$ cat config.mk
export PLATFORM = ihp-sg13g2
export DESIGN_NAME = mtimer_ctrl
export DESIGN_NICKNAME = d
export VERILOG_FILES = /design/src/rtl/core_v_mcu_pkg.sv /design/src/rtl/mtimer_prescaler.sv /design/src/rtl/mtimer_ctrl.sv
export SDC_FILE = /design/constraint.sdc
export NUM_CORES = 1
export LEC_CHECK = 0
export BUFFER_PORTS_ARGS = -buffer_cell sg13g2_buf_2
export CORE_ASPECT_RATIO = 0.75
export CORE_MARGIN = 35
export CORE_UTILIZATION = 43
export DETAILED_ROUTE_END_ITERATION = 7
export PLACE_DENSITY = 0.62
export SYNTH_ARGS = -nofsm -noshare
export SYNTH_HDL_FRONTEND = slang
export SYNTH_HIERARCHICAL = 1
export SYNTH_SLANG_ARGS = --single-unit
$ cat constraint.sdc
create_clock -name clk_i -period 3.4 [get_ports clk_i]
set_input_delay 0.17 -clock clk_i [delete_from_list [all_inputs] [get_ports clk_i]]
set_output_delay 0.17 -clock clk_i [all_outputs]
set_load 0.01 [all_outputs]
$ cat src/rtl/core_v_mcu_pkg.sv
// Shared MCU definitions: register-interface structs, bus slave indices and
// the machine-timer base address and register offsets.
package core_v_mcu_pkg;

  typedef struct packed {
    logic [31:0] addr;
    logic        write;
    logic [31:0] wdata;
    logic [3:0]  wstrb;
    logic        valid;
  } reg_req_t;

  typedef struct packed {
    logic [31:0] rdata;
    logic        error;
    logic        ready;
  } reg_rsp_t;

  typedef enum int unsigned {
    SOC_CTRL_REG_IDX       = 0,
    FAST_INTR_CTRL_REG_IDX = 1,
    MTIMER_REG_IDX         = 2
  } reg_slave_idx_e;

  localparam int unsigned NumRegSlaves = 3;

  localparam logic [31:0] MTIMER_START_ADDRESS = 32'h2003_0000;
  localparam logic [31:0] MTIMER_SIZE          = 32'h0000_0020;
  localparam logic [31:0] MTIMER_END_ADDRESS   = MTIMER_START_ADDRESS + MTIMER_SIZE;

  typedef enum logic [4:0] {
    MTIMER_CTRL_OFFSET     = 5'h00,
    MTIMER_PRESC_OFFSET    = 5'h04,
    MTIMER_MTIME_LO_OFFSET = 5'h08,
    MTIMER_MTIME_HI_OFFSET = 5'h0C,
    MTIMER_CMP_LO_OFFSET   = 5'h10,
    MTIMER_CMP_HI_OFFSET   = 5'h14,
    MTIMER_STATUS_OFFSET   = 5'h18,
    MTIMER_RSVD_OFFSET     = 5'h1C
  } mtimer_reg_offset_e;

  function automatic logic [31:0] apply_wstrb(input logic [31:0] old_val,
                                              input logic [31:0] wdata,
                                              input logic [3:0]  wstrb);
    logic [31:0] res;
    res = old_val;
    for (int b = 0; b < 4; b++) begin
      if (wstrb[b]) res[8*b +: 8] = wdata[8*b +: 8];
    end
    return res;
  endfunction

endpackage

$ cat src/rtl/mtimer_prescaler.sv
// Reloading prescaler for the machine timer: emits a one-cycle tick each time
// the counter reaches the reload value while enabled.
module mtimer_prescaler #(
  parameter int unsigned PrescWidth = 16
) (
  input  logic                  clk_i,
  input  logic                  rst_i,
  input  logic                  i_en,
  input  logic [PrescWidth-1:0] i_reload,
  input  logic                  i_clr,
  output logic                  o_tick
);

  logic [PrescWidth-1:0] r_cnt;

  assign o_tick = i_en && (r_cnt == i_reload);

  // A clear wins over counting; the tick of the current cycle is still reported.
  always_ff @(posedge clk_i or posedge rst_i) begin
    if (rst_i) begin
      r_cnt <= '0;
    end else if (i_clr) begin
      r_cnt <= '0;
    end else if (o_tick) begin
      r_cnt <= '0;
    end else if (i_en) begin
      r_cnt <= r_cnt + PrescWidth'(1);
    end
  end

endmodule

$ cat src/rtl/mtimer_ctrl.sv
// RISC-V machine timer: 64-bit mtime/mtimecmp on a register-interface slave,
// with a registered level timer interrupt.
module mtimer_ctrl #(
  parameter type         reg_req_t  = core_v_mcu_pkg::reg_req_t,
  parameter type         reg_rsp_t  = core_v_mcu_pkg::reg_rsp_t,
  parameter int unsigned PrescWidth = 16
) (
  input  logic        clk_i,
  input  logic        rst_i,
  input  reg_req_t    reg_req_i,
  output reg_rsp_t    reg_rsp_o,
  output logic        time_irq_o,
  output logic [63:0] mtime_o
);

  import core_v_mcu_pkg::*;

  logic                  r_en;
  logic                  r_irq_en;
  logic [PrescWidth-1:0] r_presc;
  logic [63:0]           r_mtime;
  logic [63:0]           r_cmp;
  logic [31:0]           r_hi_shadow;
  logic                  r_irq;

  logic [4:0]  w_off;
  logic        w_addr_ok;
  logic        w_wr;
  logic        w_rd;
  logic        w_tick;
  logic        w_presc_clr;
  logic        w_match;
  logic [1:0]  w_ctrl_new;
  logic        w_unused;

  assign w_off     = {reg_req_i.addr[4:2], 2'b00};
  assign w_addr_ok = (reg_req_i.addr[31:5] == '0) && (w_off != MTIMER_RSVD_OFFSET);
  assign w_wr      = reg_req_i.valid && reg_req_i.write && w_addr_ok;
  assign w_rd      = reg_req_i.valid && !reg_req_i.write && w_addr_ok;
  assign w_match   = (r_mtime >= r_cmp);
  assign w_unused  = ^reg_req_i.addr[1:0];

  assign w_ctrl_new = 2'(apply_wstrb({30'b0, r_irq_en, r_en}, reg_req_i.wdata, reg_req_i.wstrb));

  // Any write that repositions the count restarts the prescaler phase.
  assign w_presc_clr = w_wr && ((w_off == MTIMER_PRESC_OFFSET) ||
                                (w_off == MTIMER_MTIME_LO_OFFSET) ||
                                (w_off == MTIMER_MTIME_HI_OFFSET));

  mtimer_prescaler #(
    .PrescWidth(PrescWidth)
  ) u_presc (
    .clk_i   (clk_i),
    .rst_i   (rst_i),
    .i_en    (r_en),
    .i_reload(r_presc),
    .i_clr   (w_presc_clr),
    .o_tick  (w_tick)
  );

  always_ff @(posedge clk_i or posedge rst_i) begin
    if (rst_i) begin
      r_en     <= 1'b0;
      r_irq_en <= 1'b0;
      r_presc  <= '0;
      r_cmp    <= '1;
    end else if (w_wr) begin
      case (w_off)
        MTIMER_CTRL_OFFSET:   {r_irq_en, r_en} <= w_ctrl_new;
        MTIMER_PRESC_OFFSET:  r_presc <= PrescWidth'(apply_wstrb(32'(r_presc), reg_req_i.wdata,
                                                                 reg_req_i.wstrb));
        MTIMER_CMP_LO_OFFSET: r_cmp[31:0] <= apply_wstrb(r_cmp[31:0], reg_req_i.wdata,
                                                         reg_req_i.wstrb);
        MTIMER_CMP_HI_OFFSET: r_cmp[63:32] <= apply_wstrb(r_cmp[63:32], reg_req_i.wdata,
                                                          reg_req_i.wstrb);
        default: ;
      endcase
    end
  end

  // A bus write to either mtime half beats a concurrent tick, which is dropped.
  always_ff @(posedge clk_i or posedge rst_i) begin
    if (rst_i) begin
      r_mtime <= '0;
    end else if (w_wr && (w_off == MTIMER_MTIME_LO_OFFSET)) begin
      r_mtime[31:0] <= apply_wstrb(r_mtime[31:0], reg_req_i.wdata, reg_req_i.wstrb);
    end else if (w_wr && (w_off == MTIMER_MTIME_HI_OFFSET)) begin
      r_mtime[63:32] <= apply_wstrb(r_mtime[63:32], reg_req_i.wdata, reg_req_i.wstrb);
    end else if (w_tick) begin
      r_mtime <= r_mtime + 64'd1;
    end
  end

  always_ff @(posedge clk_i or posedge rst_i) begin
    if (rst_i) begin
      r_hi_shadow <= '0;
      r_irq       <= 1'b0;
    end else begin
      if (w_rd && (w_off == MTIMER_MTIME_LO_OFFSET)) r_hi_shadow <= r_mtime[63:32];
      r_irq <= r_irq_en && w_match;
    end
  end

  always_comb begin
    reg_rsp_o       = '0;
    reg_rsp_o.ready = 1'b1;
    reg_rsp_o.error = reg_req_i.valid && !w_addr_ok;
    if (w_rd) begin
      case (w_off)
        MTIMER_CTRL_OFFSET:     reg_rsp_o.rdata = {30'b0, r_irq_en, r_en};
        MTIMER_PRESC_OFFSET:    reg_rsp_o.rdata = 32'(r_presc);
        MTIMER_MTIME_LO_OFFSET: reg_rsp_o.rdata = r_mtime[31:0];
        MTIMER_MTIME_HI_OFFSET: reg_rsp_o.rdata = r_hi_shadow;
        MTIMER_CMP_LO_OFFSET:   reg_rsp_o.rdata = r_cmp[31:0];
        MTIMER_CMP_HI_OFFSET:   reg_rsp_o.rdata = r_cmp[63:32];
        MTIMER_STATUS_OFFSET:   reg_rsp_o.rdata = {31'b0, w_match};
        default:                reg_rsp_o.rdata = '0;
      endcase
    end
  end

  assign time_irq_o = r_irq;
  assign mtime_o    = r_mtime;

endmodule

$ cat ihp-sg13g2_excerpts/config.mk
# Some lines of ihp-sg13g2/config.mk
# A value set with ?= is a default, which the design's own settings replace.
export DONT_USE_CELLS += \
sg13g2_lgcp_1 \
sg13g2_sighold \
sg13g2_slgcp_1 \
sg13g2_dfrbp_2
export CORE_MARGIN ?= 17.5
export PLACE_DENSITY ?= 0.65
export MIN_ROUTING_LAYER    ?= Metal2
export MAX_ROUTING_LAYER    ?= Metal5
$ cat ihp-sg13g2_excerpts/tech.lef
# Some lines of ihp-sg13g2/lef/sg13g2_tech.lef
LAYER Metal1
  TYPE ROUTING ;
  DIRECTION HORIZONTAL ;
  PITCH 0.42 ;
  WIDTH 0.16 ;
END Metal1
LAYER Metal2
  TYPE ROUTING ;
  DIRECTION VERTICAL ;
  PITCH 0.48 ;
  WIDTH 0.20 ;
END Metal2
LAYER Metal3
  TYPE ROUTING ;
  DIRECTION HORIZONTAL ;
  PITCH 0.42 ;
  WIDTH 0.20 ;
END Metal3
LAYER Metal4
  TYPE ROUTING ;
  DIRECTION VERTICAL ;
  PITCH 0.48 ;
  WIDTH 0.20 ;
END Metal4
LAYER Metal5
  TYPE ROUTING ;
  DIRECTION HORIZONTAL ;
  PITCH 0.42 ;
  WIDTH 0.20 ;
END Metal5
# Some lines of ihp-sg13g2/lef/sg13g2_stdcell.lef
SITE CoreSite
  CLASS CORE ;
  SIZE 0.48 BY 3.78 ;
END CoreSite
$ cat ihp-sg13g2_excerpts/setRC.tcl
# Some lines of ihp-sg13g2/setRC.tcl
# Resistance in kohm and capacitance in pF, per um of wire. Final timing uses extracted values instead.
set_layer_rc -layer Metal2 -resistance 2.53519E-03 -capacitance 1.69121E-04
set_layer_rc -layer Metal3 -resistance 1.54329E-03 -capacitance 1.82832E-04
set_layer_rc -layer Metal4 -resistance 6.31424E-04 -capacitance 1.66454E-04
set_layer_rc -layer Metal5 -resistance 6.84051E-04 -capacitance 8.57431E-05
set_wire_rc -signal -resistance 2.07259E-03 -capacitance 1.73072E-04
set_wire_rc -clock -resistance 2.48603E-03 -capacitance 1.44812E-04
$ cat ihp-sg13g2_excerpts/cells.lib
/* Parts of the Liberty data used for synthesis and timing (excerpt, values as in the source). It
   holds, for a selection of cell families, the type with the most total area after synthesis (run
   1). Some cells of the worst setup path after layout (run 1) are included. Some of that path's
   arcs have their delay table, with only the index points near the path's slews and loads.
   Everything else is left out. */
/* ihp-sg13g2/lib/sg13g2_stdcell_typ_1p20V_25C.lib */
library (sg13g2_stdcell_typ_1p20V_25C) {
  delay_model : table_lookup;
  capacitive_load_unit (1,pf);
  leakage_power_unit : "1pW";
  time_unit : "1ns";
  voltage_unit : "1V";
  nom_temperature : 25;
  nom_voltage : 1.2;
  operating_conditions (sg13g2_stdcell_typ_1p20V_25C) {
    process : 1;
    temperature : 25;
    voltage : 1.2;
  }
  lu_table_template (TIMING_DELAY_7x7ds1) {
    variable_1 : input_net_transition;
    variable_2 : total_output_net_capacitance;
  }
  cell (sg13g2_a21oi_1) {
    area : 9.072;
    cell_leakage_power : 114.477;
    pin (Y) {
      direction : "output";
      function : "!((A1*A2)+B1)";
      timing () {
        related_pin : "A2";
        timing_sense : negative_unate;
        timing_type : combinational;
        cell_fall (TIMING_DELAY_7x7ds1) {
          index_1 ("0.0966, 0.174");
          index_2 ("0.001, 0.0234");
          values ( \
            "0.0725252, 0.175583", \
            "0.0914559, 0.207923" \
          );
        }
      }
    }
    pin (A1) {
      direction : "input";
      capacitance : 0.00301392;
    }
    pin (A2) {
      direction : "input";
      capacitance : 0.00304949;
    }
    pin (B1) {
      direction : "input";
      capacitance : 0.00287829;
    }
  }
  cell (sg13g2_and3_2) {
    area : 12.7008;
    pin (X) {
      direction : "output";
      function : "(A*B*C)";
      timing () {
        related_pin : "B";
        timing_sense : positive_unate;
        timing_type : combinational;
        cell_rise (TIMING_DELAY_7x7ds1) {
          index_1 ("0.0966, 0.174, 0.3294");
          index_2 ("0.001, 0.0468");
          values ( \
            "0.153584, 0.242931", \
            "0.179479, 0.270298", \
            "0.220003, 0.314374" \
          );
        }
      }
    }
    pin (A) {
      direction : "input";
      capacitance : 0.00255446;
    }
    pin (B) {
      direction : "input";
      capacitance : 0.00252396;
    }
    pin (C) {
      direction : "input";
      capacitance : 0.00252784;
    }
  }
  cell (sg13g2_dfrbpq_1) {
    area : 48.9888;
    cell_leakage_power : 510.516;
    pin (Q) {
      direction : "output";
      function : "IQ";
      timing () {
        related_pin : "CLK";
        timing_sense : non_unate;
        timing_type : rising_edge;
        cell_rise (TIMING_DELAY_7x7ds1) {
          index_1 ("0.0186, 0.0966");
          index_2 ("0.0234, 0.039, 0.0648, 0.108");
          values ( \
            "0.221556, 0.264872, 0.336742, 0.456284", \
            "0.259702, 0.303134, 0.374646, 0.494267" \
          );
        }
      }
    }
    pin (CLK) {
      direction : "input";
      capacitance : 0.00276968;
    }
    pin (D) {
      direction : "input";
      capacitance : 0.00141962;
    }
    pin (RESET_B) {
      direction : "input";
      capacitance : 0.00508666;
    }
    ff (IQ,IQN) {
      clear : "RESET_B'";
      clocked_on : "CLK";
      next_state : "D";
    }
  }
  cell (sg13g2_nand2_1) {
    area : 7.2576;
    cell_leakage_power : 81.2456;
    pin (Y) {
      direction : "output";
      function : "!(A*B)";
    }
    pin (A) {
      direction : "input";
      capacitance : 0.00288593;
    }
    pin (B) {
      direction : "input";
      capacitance : 0.00297812;
    }
  }
  cell (sg13g2_nand4_1) {
    area : 10.8864;
    pin (Y) {
      direction : "output";
      function : "!(A*B*C*D)";
      timing () {
        related_pin : "D";
        timing_sense : negative_unate;
        timing_type : combinational;
        cell_fall (TIMING_DELAY_7x7ds1) {
          index_1 ("0.3294, 0.6408");
          index_2 ("0.0234, 0.039, 0.0648");
          values ( \
            "0.354015, 0.480567, 0.684932", \
            "0.422377, 0.557601, 0.77073" \
          );
        }
      }
    }
    pin (A) {
      direction : "input";
      capacitance : 0.00287103;
    }
    pin (B) {
      direction : "input";
      capacitance : 0.00301034;
    }
    pin (C) {
      direction : "input";
      capacitance : 0.00302907;
    }
    pin (D) {
      direction : "input";
      capacitance : 0.00299934;
    }
  }
  cell (sg13g2_nor2_1) {
    area : 7.2576;
    pin (Y) {
      direction : "output";
      function : "!(A+B)";
      timing () {
        related_pin : "B";
        timing_sense : negative_unate;
        timing_type : combinational;
        cell_rise (TIMING_DELAY_7x7ds1) {
          index_1 ("0.174, 0.3294, 0.6408");
          index_2 ("0.001, 0.0234, 0.039");
          values ( \
            "0.0706742, 0.236449, 0.327929", \
            "0.0875366, 0.294866, 0.395804", \
            "0.110238, 0.382659, 0.507416" \
          );
        }
      }
    }
    pin (A) {
      direction : "input";
      capacitance : 0.00304068;
    }
    pin (B) {
      direction : "input";
      capacitance : 0.00291906;
    }
  }
  cell (sg13g2_o21ai_1) {
    area : 9.072;
    cell_leakage_power : 126.64;
    pin (Y) {
      direction : "output";
      function : "!((A1+A2)*B1)";
      timing () {
        related_pin : "A2";
        timing_sense : negative_unate;
        timing_type : combinational;
        cell_rise (TIMING_DELAY_7x7ds1) {
          index_1 ("0.0966, 0.174");
          index_2 ("0.001, 0.0234");
          values ( \
            "0.0878974, 0.251992", \
            "0.108542, 0.286795" \
          );
        }
      }
    }
    pin (A1) {
      direction : "input";
      capacitance : 0.00337155;
    }
    pin (A2) {
      direction : "input";
      capacitance : 0.0033406;
    }
    pin (B1) {
      direction : "input";
      capacitance : 0.00320963;
    }
  }
}
## Word-level counts from Yosys, hierarchy flattened

Index checks and enable logic that the tools add are counted.

- Flip-flop bits (word level): 195
- Latch bits: 0
- Memory bits (writable): 0
- ROM bits: 0
- Output and inout bits: 99
- Word-level logic and storage cells: 97
- Memories kept: 0

- Add/subtract/negate cells: 2
- Multipliers: 0
- Divide/modulo/power cells: 0
- Magnitude comparators: 1
- Eq/ne operators: 17
- Shift operators: 0
- Mux-type cells: 13
- Bitwise logic cells: 1
- Reduce and logical (&&, ||, !) cells: 40

Operators with widths:

| cell | count |
|---|---|
| 32-bit one-hot mux with 7 select lines | 1 |
| 32-bit 2-to-1 mux | 4 |
| 64-bit by 1-bit adder with 64-bit output, second input constant | 1 |
| 64-bit greater-or-equal comparator | 1 |
| 64-bit 2-to-1 mux | 1 |
| 3-bit AND reduction | 19 |
| 16-bit 2-to-1 mux | 3 |
| 8-bit 2-to-1 mux | 4 |
| 27-bit zero test | 1 |
| 2-bit inequality test, second input constant | 9 |
| 16-bit by 1-bit adder with 16-bit output, second input constant | 1 |
| 16-bit equality test | 1 |
| 1-bit logical AND | 12 |
| 3-bit equality test, second input constant | 3 |
| 3-bit by 2-bit equality test with 1-bit output, second input constant | 2 |
| 5-bit zero test | 1 |
| 2-bit nonzero test | 2 |
| 3-bit by 1-bit equality test with 1-bit output, second input constant | 1 |
| 3-bit inequality test, second input constant | 1 |
| 3-bit nonzero test | 1 |
| 1-bit zero test | 2 |
| 1-bit logical OR | 2 |
| 1-bit NOT | 1 |

## Depth between registers and ports, before layout

Gate-level depths: netlist (run 1).

- Word-level depth: 6
- Depth in mapped cells: 14
- Gate-level depth less buffers: 10

## Modules after synthesis

Netlist (run 1), hierarchy kept.

By module, submodules not included:

| module | times used | cells an instance | area an instance (µm²) |
|---|---|---|---|
| mtimer_ctrl | 1 | 1,379 | 20,273.8 |
| mtimer_prescaler | 1 | 103 | 1,729.1 |

## Least setup slack after synthesis (run 1)

Ideal clock, no wire load.

- Path kind: register to register
- Start: register r_mtime[1] (netlist: mtime_o[1])
- End: register r_mtime[63] (netlist: mtime_o[63])
- Setup time: 0.126 ns
- Arrival: 1.673 ns
- Data required time: 3.274 ns
- Slack: 1.601 ns
- Stages on the path, launching flop included: 15
- Buffers on the path: 5
- Path through: dfrbpq_1 -> buf_8 -> and3_2 -> buf_8 -> nand4_1 -> buf_4 -> nor4_2 -> buf_8 -> and4_1 -> and2_1 -> buf_4 -> nand3_1 -> nand2b_1 -> o21ai_1 -> a22oi_1

- Longest elaborated chain between the ends: 3

RTL lines:

| what | line | source |
|---|---|---|
| start: declaration | mtimer_ctrl.sv:21 | `logic [63:0] r_mtime;` |
| start signal: assignment | mtimer_ctrl.sv:86 | `r_mtime[31:0] <= apply_wstrb(r_mtime[31:0], reg_req_i.wdata, reg_req_i.wstrb);` |
| start signal: assignment | mtimer_ctrl.sv:90 | `r_mtime <= r_mtime + 64'd1;` |
| 64-bit by 1-bit adder with 64-bit output | mtimer_ctrl.sv:90 |  |
| 64-bit 2-to-1 mux | mtimer_ctrl.sv:89 | `end else if (w_tick) begin` |
| 32-bit 2-to-1 mux | mtimer_ctrl.sv:87 | `end else if (w_wr && (w_off == MTIMER_MTIME_HI_OFFSET)) begin` |

Every way passes these cells. The select of a mux whose other input is x is not followed.
A chain may end at the register's enable or synchronous reset.

## Worst setup path after layout (run 1)

- Start: register r_mtime[1] (netlist: mtime_o[1])
- End: register r_mtime[29] (netlist: mtime_o[29])

- Longest elaborated chain between the ends: 4

RTL lines:

| what | line | source |
|---|---|---|
| 64-bit by 1-bit adder with 64-bit output | mtimer_ctrl.sv:90 |  |
| 64-bit 2-to-1 mux | mtimer_ctrl.sv:89 |  |
| 32-bit 2-to-1 mux | mtimer_ctrl.sv:87 |  |
| 32-bit 2-to-1 mux | mtimer_ctrl.sv:85 | `end else if (w_wr && (w_off == MTIMER_MTIME_LO_OFFSET)) begin` |

Every way passes these cells. The select of a mux whose other input is x is not followed.

## The excerpt's cells in the synthesized netlist (run 1)

Instances and area:

| cell type | count | area of all instances (µm²) |
|---|---|---|
| dfrbpq_1 | 195 | 9,552.8 |
| o21ai_1 | 224 | 2,032.1 |
| a21oi_1 | 156 | 1,415.2 |
| nand2_1 | 176 | 1,277.3 |
| nor2_1 | 113 | 820.1 |
| nand4_1 | 28 | 304.8 |
| and3_2 | 1 | 12.7 |
| other types (31) | 589 | 6,587.8 |
| total | 1,482 | 22,003.0 |

## Worst setup path after layout (run 1), arc by arc

With extracted wires. A load is pins plus wire; the timer also models wire resistance, so a delay can differ from the table's value at that load.

- Path kind: register to register
- Clock arrival at the launching flip-flop: 0.3757 ns

Arcs:

| cell type | arc | transitions | wire delay to the input (ns) | input slew (ns) | fanout | load capacitance (pF) | arc delay (ns) |
|---|---|---|---|---|---|---|---|
| dfrbpq_1 | CLK to Q | rise to rise | 0.0000 | 0.0276 | 8 | 0.0406 | 0.2735 |
| and3_2 | B to X | rise to rise | 0.0005 | 0.1697 | 5 | 0.0340 | 0.2430 |
| nand4_1 | C to Y | rise to fall | 0.0008 | 0.0951 | 5 | 0.0589 | 0.5641 |
| nor3_2 | B to Y | fall to rise | 0.0025 | 0.6550 | 7 | 0.0352 | 0.3814 |
| nand4_1 | D to Y | rise to fall | 0.0005 | 0.3297 | 6 | 0.0355 | 0.4518 |
| nor2_1 | B to Y | fall to rise | 0.0010 | 0.4173 | 4 | 0.0193 | 0.2784 |
| nand2_1 | B to Y | rise to fall | 0.0002 | 0.2498 | 3 | 0.0162 | 0.1765 |
| o21ai_1 | A2 to Y | fall to rise | 0.0002 | 0.1317 | 1 | 0.0055 | 0.1315 |
| a21oi_1 | A2 to Y | rise to fall | 0.0000 | 0.1030 | 1 | 0.0046 | 0.0907 |

- Arrival: 2.9726 ns
- Data required time: 3.6456 ns
- Slack: 0.6730 ns

==> results of run 1 <==
how the worst max path moves through the flow:
stage / from / endpoint / slack [ps] / cells past startpoint
4_1_cts: mtime_o[1] / mtime_o[45] / 680 / 8
3_5_place_dp: mtime_o[1] / mtime_o[45] / 720 / 8
3_3_place_gp: mtime_o[1] / mtime_o[47] / 760 / 8
5_1_grt: mtime_o[1] / mtime_o[30] / 370 / 8
2_1_floorplan: rst_i / mtime_o[0] / 1480 / 1
6_report: mtime_o[1] / mtime_o[29] / 670 / 8
power groups by stage:
stage | logic, uW | clock network [uW] | registers, uW
final | 169 | 2150 | 3060
after global routing | 182 | 2260 | 3050
after CTS | 167 | 2160 | 3060
after detailed placement | 147 | 0 | 3080
after global placement | 145 | 0 | 3080
after floorplan | 62.3 | 0 | 3090
what timing repair did:
item | in CTS | in global routing
gates resized for setup | 0 | 0
hold buffers | 27 | 1
hold endpoints to repair | 53 | 1
cell usage in the layout, fill, tap and decap left out, drive strengths merged, types with 2 or more instances in the layout:
cell,n
dlygate4sd3,28
a22oi,55
a21oi,166
a221oi,15
inv,48
xnor2,23
and2,30
a21o,25
xor2,35
buf,362
mux2,38
or3,4
o21ai,224
or4,2
nand3b,2
nand4,28
and4,7
and3,13
or2,28
nor2,114
nand2,176
nor4,25
dfrbpq,195
nor3,23
nor2b,7
nand2b,28
nand3,36
through the flow:
stage                     hold slack, ps  worst slack [ps]  area (sq um)
after floorplan                      251              1480         22000
after global placement               273               758         23200
after detailed placement             278               723         23200
after CTS                          0.326               676         25100
after global routing                2.95               374         25100
final                               30.7               673         25100
kinds of logic after synthesis:
| family | after synthesis | synth area share [%] |
|---|---|---|
| xor+xnor | 58 | 3.83 |
| mux | 38 | 3.13 |
| simple gates | 523 | 20.5 |
| flops | 195 | 43.4 |
| other cells | 1 | 0.0330 |
| buf+inv | 182 | 7.61 |
| compound gates | 485 | 21.5 |
layout make-up:
type | count | area (sq um) | share of cell area (%)
repair buffers | 341 | 3040 | 12.1
clock buffers | 49 | 1500 | 5.98
inverters | 45 | 247 | 0.982
multi-input cells | 1104 | 10800 | 42.9
clock inverters | 3 | 16.3 | 0.0650
tie cells | 1 | 7.26 | 0.0289
flip-flops and latches | 195 | 9550 | 38.0
cells in the mapped netlist, types with 10 or more instances:
cell,n,area share (%)
mux2_1,38,3.1
a21oi_2,10,0.66
nor2_1,113,3.7
xnor2_1,23,1.5
dfrbpq_1,195,43
buf_2,15,0.62
a22oi_1,55,2.7
nor4_1,21,1.0
nand3_1,36,1.5
xor2_1,35,2.3
nor3_1,20,0.82
or2_1,25,1.0
buf_1,82,2.7
a21oi_1,156,6.4
o21ai_1,224,9.2
nand4_1,28,1.4
and3_1,12,0.69
and2_1,30,1.2
buf_8,13,1.4
nand2b_1,28,1.2
a21o_1,25,1.4
buf_4,27,1.8
nand2_1,176,5.8
inv_1,45,1.1
a221oi_1,15,0.99
sequential cells by signal, summed over array words and instances (netlist names):
signal and cells:
r_en 1, time_irq_o 1, u_presc/r_cnt 16, r_irq_en 1, mtime_o 64, r_cmp 64
r_presc 16, r_hi_shadow 32
routing by layer:
metal   global-route usage (%)  share of wire (%)  routed length (microns)
Metal3                    16.1                 51                    30900
Metal5                       0               0.15                       94
Metal4                       0                2.7                     1640
Metal2                    19.3                 46                    28100
==> out/metrics.cfg, run 1 <==
[worst_hold_path]
holdCritStartpoint=reg_req_i[20]
hold_class=input port to flip-flop
hold_end=r_cmp[15]
hold_path_depth=2

[floorplan]
start_util_pct=43.7
die_w_microns=331
io_pins=171
row_count=51
core_area_sq_mm=0.0503
dieArea_sq_mm=0.0881
taps=0
fp.dieH_microns=266

[detailed_routing]
ant_nets=0
drt_wl_total_microns=60700
first_iter_violations=671
drc_errors=0
wl_per_cell_microns=34.9
num_vias=11700
dr.pass1.iters=5
viasPerCell=6.72

[synthesis]
syn_nets=1554
synth_warnings=4
syn-instance-count=1482
synth_cell_type_count=38
ys_seq_area_share_pct=43.4
synth_flop_cell=dfrbpq_1
syn_avg_cell_area_sq_um=14.8
syn_area_sq_mm=0.0220
ys_ff_latch=195

[final_layout]
final_cell_count_no_fill=1738
drive_gt1_share_pct=14.0
syn2layout_area_growth_pct=14.2
finalNetCount=1809
fillers=2921
post-route-util_pct=49.9
antenna_cells=0

[worst_setup_path]
r2r_setup_slack_ps=670
critPathRequiredTime_ps=3650
crit_family=simple AND/OR/NAND/NOR gates
startpoint_type=flip-flop
rr_endpoint=mtime_o[29]
reg2reg_depth=8
r2r-start=mtime_o[1]
critPathKind=flip-flop to flip-flop
crit_path_max_incr_delay_ps=560
cp_num_buf_inv=0
crit_chain=and3_2 > nand4_1 > nor3_2 > nand4_1 > nor2_1 > nand2_1 > o21ai_1 > a21oi_1
path_max_fanout=8
crit_top_cell=nand4_1
crit_path_end_kind=flip-flop
arrival_ps=2970
cp_slowest_cell=nand4_1

[global_routing]
grt_usage_pct=8.78
grt_pass1_vias=11700
grt_max_degree=17
grt_pass1_wl_microns=88500
antenna_found_initial=0
overflow=0

[timing]
hold_violations=0
slew_viol_final=0
rsz0062_at_grt=no
fin_crit_sh_pct=80.2
setup_viol=0
tightestPinTransition_ps=746
max_freq_mhz=367
setup_tns_ps=0
fin_skew_ps=5.92
max_slew_margin_pct=70.2
period_minus_slack_ps=2730
drv_fanout=1

[power]
pwr_density_cell_mw_per_mm2=214
p_comb_share_pct=3.1
sw_frac_of_total_pct=15.9
p_int_uw=4520
total_power_uw=5380
vdd_drop_max_uv=9320
p_leak_uw=1.72
clockPowerShare_pct=40.0
seq_power_share_pct=56.8
switching_power_uw=858

[cts]
h-tree-depth=5
clkTransAtPathRegs_ps=30
ctsLongestPathBuffers=3
cts_inserted_buffers=49
cts_setup_buffers=0
cts.sinks=195
cts_tree=done
clk_latency_ps=380
clockRootBuffer=buf_8

[job]
maxCapViolCount=0

[outcome]
status=complete, but fails checks
violations=max-fanout violations

[placement]
dp_cells=1658
portBuffers=167
dp_hpwl_microns=48300
place.gp.congestion=0.571

(Power assumes the default switching activity.)
==> inputs of run 2 (changes only) <==
PLACE_DENSITY = 0.6   (was 0.62)
clock period = 2.8 ns   (was 3.4 ns; I/O delays follow)
==> out/metrics.cfg, run 2 (same netlist as run 1, synthesis figures left out) <==
[power]
total_power_uw=6530  ; +21%
p_leak_uw=1.69  ; -1.7%
p_comb_share_pct=3.2  ; about the same
sw_frac_of_total_pct=15.8  ; -0.10 points
p_int_uw=5490  ; +22%
seq_power_share_pct=56.9  ; about the same
pwr_density_cell_mw_per_mm2=258  ; +21%
vdd_drop_max_uv=6550  ; -30%
clockPowerShare_pct=39.9  ; about the same
switching_power_uw=1030  ; +21%

[final_layout]
finalNetCount=1823  ; +0.77%
syn2layout_area_growth_pct=15.0
final_common_cell=o21ai_1
final_cell_mix=o21ai_1 (224), dfrbpq_1 (195), nand2_1 (176), buf_2 (172), a21oi_1 (156)
drive_gt1_share_pct=14.2  ; +0.23 points
fillers=3005  ; +2.9%
antenna_cells=0  ; unchanged

[outcome]
status=complete, but fails checks
violations=max-fanout violations

[worst_setup_path]
cp_num_buf_inv=2  ; +2
crit_family=compound AO/OA/AOI/OAI gates
crit_chain=xnor2_1 > nor3_1 > nand4_1 > buf_2 > nand3b_1 > a221oi_1 > nor4_1 > o21ai_1 > o21ai_1 > a21oi_1 > buf_2
crit_path_end_kind=output pin
critPathRequiredTime_ps=2660  ; -990 ps
reg2reg_depth=9  ; +1
crit_path_max_incr_delay_ps=260  ; -300 ps
arrival_ps=2460  ; -510 ps
critPathKind=flip-flop to output pin
path_max_fanout=6  ; -2
r2r-start=mtime_o[1]
rr_endpoint=mtime_o[26]
startpoint_type=flip-flop
cp_slowest_cell=a221oi_1
r2r_setup_slack_ps=420  ; -250 ps

[global_routing]
antenna_found_initial=0  ; unchanged
grt_usage_pct=8.78  ; about the same
grt_pass1_wl_microns=88600  ; about the same
grt_max_degree=17  ; unchanged
grt_pass1_vias=11800  ; +0.55%
overflow=0  ; unchanged

[timing]
slew_viol_final=0  ; unchanged
fin_skew_ps=6.97  ; +1.05 ps
tightestPinTransition_ps=780  ; +33.3 ps
max_slew_margin_pct=68.9  ; -1.3 points
setup_viol=0  ; unchanged
setup_tns_ps=0  ; unchanged
period_minus_slack_ps=2600
hold_violations=0  ; unchanged
max_freq_mhz=385
fin_crit_sh_pct=92.8
rsz0062_at_grt=no
drv_fanout=1  ; unchanged

[cts]
clk_latency_ps=380  ; about the same
clockRootBuffer=buf_8
h-tree-depth=5  ; unchanged
cts_tree=done
clkTransAtPathRegs_ps=30  ; about the same
ctsLongestPathBuffers=3  ; unchanged
cts.sinks=195  ; unchanged
cts_inserted_buffers=49  ; unchanged

[job]
maxCapViolCount=0  ; unchanged

[detailed_routing]
wl_per_cell_microns=34.8  ; -0.28%
viasPerCell=6.66  ; -0.96%
num_vias=11700  ; -0.16%
metal2_length_microns=27800  ; -1.1%
wl_metal4_microns=1480  ; -9.6%
first_iter_violations=582  ; -13%
ant_nets=0  ; unchanged
drt_wl_total_microns=61100  ; +0.52%
drc_errors=0  ; unchanged
dr.pass1.iters=5  ; unchanged
dr_wl_metal3_microns=31600  ; +2.4%

[floorplan]
start_util_pct=43.7  ; unchanged
fp.dieH_microns=266  ; unchanged
core_area_sq_mm=0.0503  ; unchanged
io_pins=171  ; unchanged
dieArea_sq_mm=0.0881  ; unchanged
die_w_microns=331  ; unchanged
taps=0  ; unchanged
row_count=51  ; unchanged

[placement]
portBuffers=167  ; unchanged
dp_hpwl_microns=48900  ; +1.2%
place.gp.congestion=0.558  ; -2.2%

[worst_hold_path]
hold_class=input port to asynchronous set/reset pin

-- run 2: cell count changes in the layout (fill, tap and decap cells not counted), sizes merged --
cell and change:
buf +9, dlygate4sd3 +5
-- run 2: worst register-to-register path, delay by kind of cell (launching register included) --
kind / cells / stage delay (ps)
AO/OA/AOI/OAI: 2 / 230
buffers and inverters: 1 / 240
flip-flops: 1 / 270
AND/OR/NAND/NOR: 6 / 1530
-- run 2: final cells by class --
class / instances / area (sq um) / area share [%]
multi-input cells: 1104 / 10800 / 42.6
clock inverters: 3 / 16.3 / 0.0645
clock buffers: 49 / 1500 / 5.94
inverters: 45 / 247 / 0.975
flip-flops and latches: 195 / 9550 / 37.8
repair buffers: 355 / 3200 / 12.7
tie cells: 1 / 7.26 / 0.0287
-- run 2: power by group through the flow --
stage	Sequential [uW]	Clock, uW	Combinational (uW)
2_1_floorplan	3750	0	75.6
3_3_place_gp	3740	0	178
3_5_place_dp	3740	0	180
4_1_cts	3710	2620	209
5_1_grt	3710	2750	226
6_report	3710	2600	211
-- run 2: metrics by stage --
step / cell area (sq um) / util [%] / cells / hold slack, ps / setup WS, ps
finish: 25300 / 50.3 / 1752 / 73.8 / 202
global route: 25300 / 50.3 / 1752 / 42.9 / 31.6
CTS: 25300 / 50.2 / 1750 / 50.2 / 154
detailed placement: 23200 / 46.1 / 1665 / 278 / 391
global placement: 23200 / 46.1 / 1665 / 274 / 458
floorplan: 22000 / - / 1482 / 221 / 906
-- run 2: metal layers --
metal | global-route usage [%] | vias to the layer above | share of wire, %
Metal1 | - | 5855 | -
Metal2 | 18.7 | 5538 | 46
Metal3 | 16.6 | 260 | 52
Metal4 | 0 | 11 | 2.4
Metal5 | 0 | - | 0.24
-- run 2: worst max path at each step --
stage                        from  depth (start not counted)  slack, ps             end
floorplan                   rst_i                          1        910      mtime_o[0]
global placement    reg_req_i[41]                          7        460  r_hi_shadow[2]
detailed placement  reg_req_i[41]                          7        390  r_hi_shadow[2]
CTS                   mtime_o[22]                         10        150    reg_rsp_o[2]
global route          mtime_o[54]                         10         30    reg_rsp_o[2]
finish                mtime_o[22]                         11        200    reg_rsp_o[2]
-- run 2: repair_timing --
| action | in CTS | in global routing |
|---|---|---|
| endpoints found under the hold margin | 71 | 0 |
| setup buffers | 0 | 2 |
| resized for setup | 0 | 1 |
| hold buffers | 33 | 0 |
| endpoints found under the setup margin | 0 | 1 |
==> inputs of run 3 (changes only) <==
CELL_PAD_IN_SITES_DETAIL_PLACEMENT = 0   (was not set)
CELL_PAD_IN_SITES_GLOBAL_PLACEMENT = 1   (was not set)
PLACE_DENSITY = 0.74   (was 0.6)
SKIP_CTS_REPAIR_TIMING = 1   (was not set)
clock period = 2.4 ns   (was 2.8 ns; I/O delays follow)
==> out/metrics.cfg, run 3 (same netlist as run 1, synthesis figures left out) <==
[outcome]
status=complete, but fails checks
violations=max-fanout violations

[placement]
dp_slack_ps=209  ; -182 ps
place.gp.congestion=0.523  ; -6.3%
portBuffers=167  ; unchanged
dp_hpwl_microns=49100  ; +0.38%

[final_layout]
drive_gt1_share_pct=15.2  ; +0.97 points
antenna_cells=0  ; unchanged
final_common_cell=o21ai_1
finalNetCount=1856  ; +1.8%
final_cell_mix=o21ai_1 (224), dfrbpq_1 (182), buf_1 (178), nand2_1 (176), buf_2 (171)
post-route-util_pct=50.9  ; +0.68 points
syn2layout_area_growth_pct=16.5

[power]
pwr_density_cell_mw_per_mm2=297  ; +15%
seq_power_share_pct=56.9  ; about the same
switching_power_uw=1200  ; +16%
sw_frac_of_total_pct=15.7  ; -0.096 points
vdd_drop_max_uv=27000  ; +310%
p_leak_uw=1.67  ; -0.86%
p_int_uw=6410  ; +17%
p_comb_share_pct=3.2  ; about the same
clockPowerShare_pct=39.9  ; about the same

[cts]
cts_inserted_buffers=49  ; unchanged
ctsLongestPathBuffers=3  ; unchanged
clk_latency_ps=380  ; about the same
h-tree-depth=5  ; unchanged
clkTransAtPathRegs_ps=30  ; about the same
cts_tree=done
clockRootBuffer=buf_8
cts.sinks=195  ; unchanged

[timing]
drv_fanout=1  ; unchanged
setup_viol=0  ; unchanged
tightestPinTransition_ps=634  ; -146 ps
fin_skew_ps=7.05  ; +0.0766 ps
holdWs_ps=70.6  ; -3.20 ps
hold_violations=0  ; unchanged
fin_crit_sh_pct=98.2
max_freq_mhz=424
slew_viol_final=0  ; unchanged
period_minus_slack_ps=2360
max_slew_margin_pct=74.7  ; +5.8 points
fin_ws_ps=43.3  ; -158 ps
rsz0062_at_grt=yes

[worst_setup_path]
critPathRequiredTime_ps=2280  ; -380 ps
crit_path_end_kind=output pin
reg2reg_depth=10  ; +1
path_max_fanout=5  ; -1
arrival_ps=2240  ; -220 ps
critPathKind=flip-flop to output pin
startpoint_type=flip-flop

[floorplan]
fp.dieH_microns=266  ; unchanged
start_util_pct=43.7  ; unchanged
io_pins=171  ; unchanged
taps=0  ; unchanged
core_area_sq_mm=0.0503  ; unchanged
row_count=51  ; unchanged
die_w_microns=331  ; unchanged
dieArea_sq_mm=0.0881  ; unchanged

[global_routing]
grt_max_degree=17  ; unchanged
grt_pass1_wl_microns=89100  ; +0.52%
grt_usage_pct=8.82  ; +0.043 points
overflow=0  ; unchanged
grt_pass1_vias=11700  ; -0.48%
antenna_found_initial=0  ; unchanged

[job]
maxCapViolCount=0  ; unchanged

[detailed_routing]
drc_errors=0  ; unchanged
dr.pass1.iters=5  ; unchanged
ant_nets=0  ; unchanged
wl_per_cell_microns=34.4  ; -1.3%
first_iter_violations=625  ; +7.4%
viasPerCell=6.49  ; -2.5%
drt_wl_total_microns=61400  ; +0.57%
num_vias=11600  ; -0.65%

[worst_hold_path]
hold_path_depth=3
hold_class=input port to flip-flop

==> run 3: changes by cell type in the layout (fill, tap and decap cells not counted), sizes merged <==
cell,before,now
buf,371,405
dlygate4sd3,33,32
==> run 3: power groups by stage <==
| stage | registers, uW | logic, uW | clock network, uW |
|---|---|---|---|
| finish | 4330 | 243 | 3030 |
| global route | 4330 | 264 | 3180 |
| CTS | 4330 | 210 | 3040 |
| detailed placement | 4370 | 209 | 0 |
| global placement | 4370 | 208 | 0 |
| floorplan | 4380 | 88.1 | 0 |
==> run 3: worst max-delay path, stage by stage, from the launching register on <==
cell	delay [ps]
dfrbpq_2	210
and2_2	110
nor4_2	150
nand4_1	140
buf_4	120
buf_1	70
or4_1	220
a221oi_1	240
o21ai_1	130
nand4_1	140
o21ai_1	110
a21oi_1	90
buf_2	130
==> run 3: worst paths after layout <==
path / start / end / slack [ps]
min in group asynchronous: rst_i / mtime_o[41] / 200
hold / removal: reg_req_i[1] / r_en / 70
max in group asynchronous: rst_i / r_hi_shadow[16] / 1540
setup / recovery: mtime_o[45] / reg_rsp_o[2] / 40
hold reg to reg: r_hi_shadow[31] / r_hi_shadow[31] / 290
setup reg to reg: mtime_o[2] / mtime_o[63] / 270
==> run 3: layout make-up <==
class	instances	area, sq um
clock inverter	3	16.3
inverter	45	247
sequential	195	9580
fill	2992	24700
multi-input combinational	1104	10800
tie	1	7.26
timing repair buffer	388	3480
clock buffer	49	1500
==> run 3: stage by stage <==
stage,TNS (ps),area (sq um),cells,total power [uW]
finish,0,25600,1785,7600
global route,-87.7,25600,1785,7770
CTS,-148,24900,1736,7580
detailed placement,0,23400,1684,4580
global placement,0,23400,1684,4580
floorplan,0,22000,1482,4470
==> run 3: per-layer routing <==
layer | up-vias | GRT usage, % | wire, microns
Metal1 | 5916 | - | -
Metal2 | 5425 | 19.7 | 29600
Metal3 | 244 | 16.0 | 30400
Metal4 | 3 | 0.0339 | 1330
Metal5 | - | 0 | 36
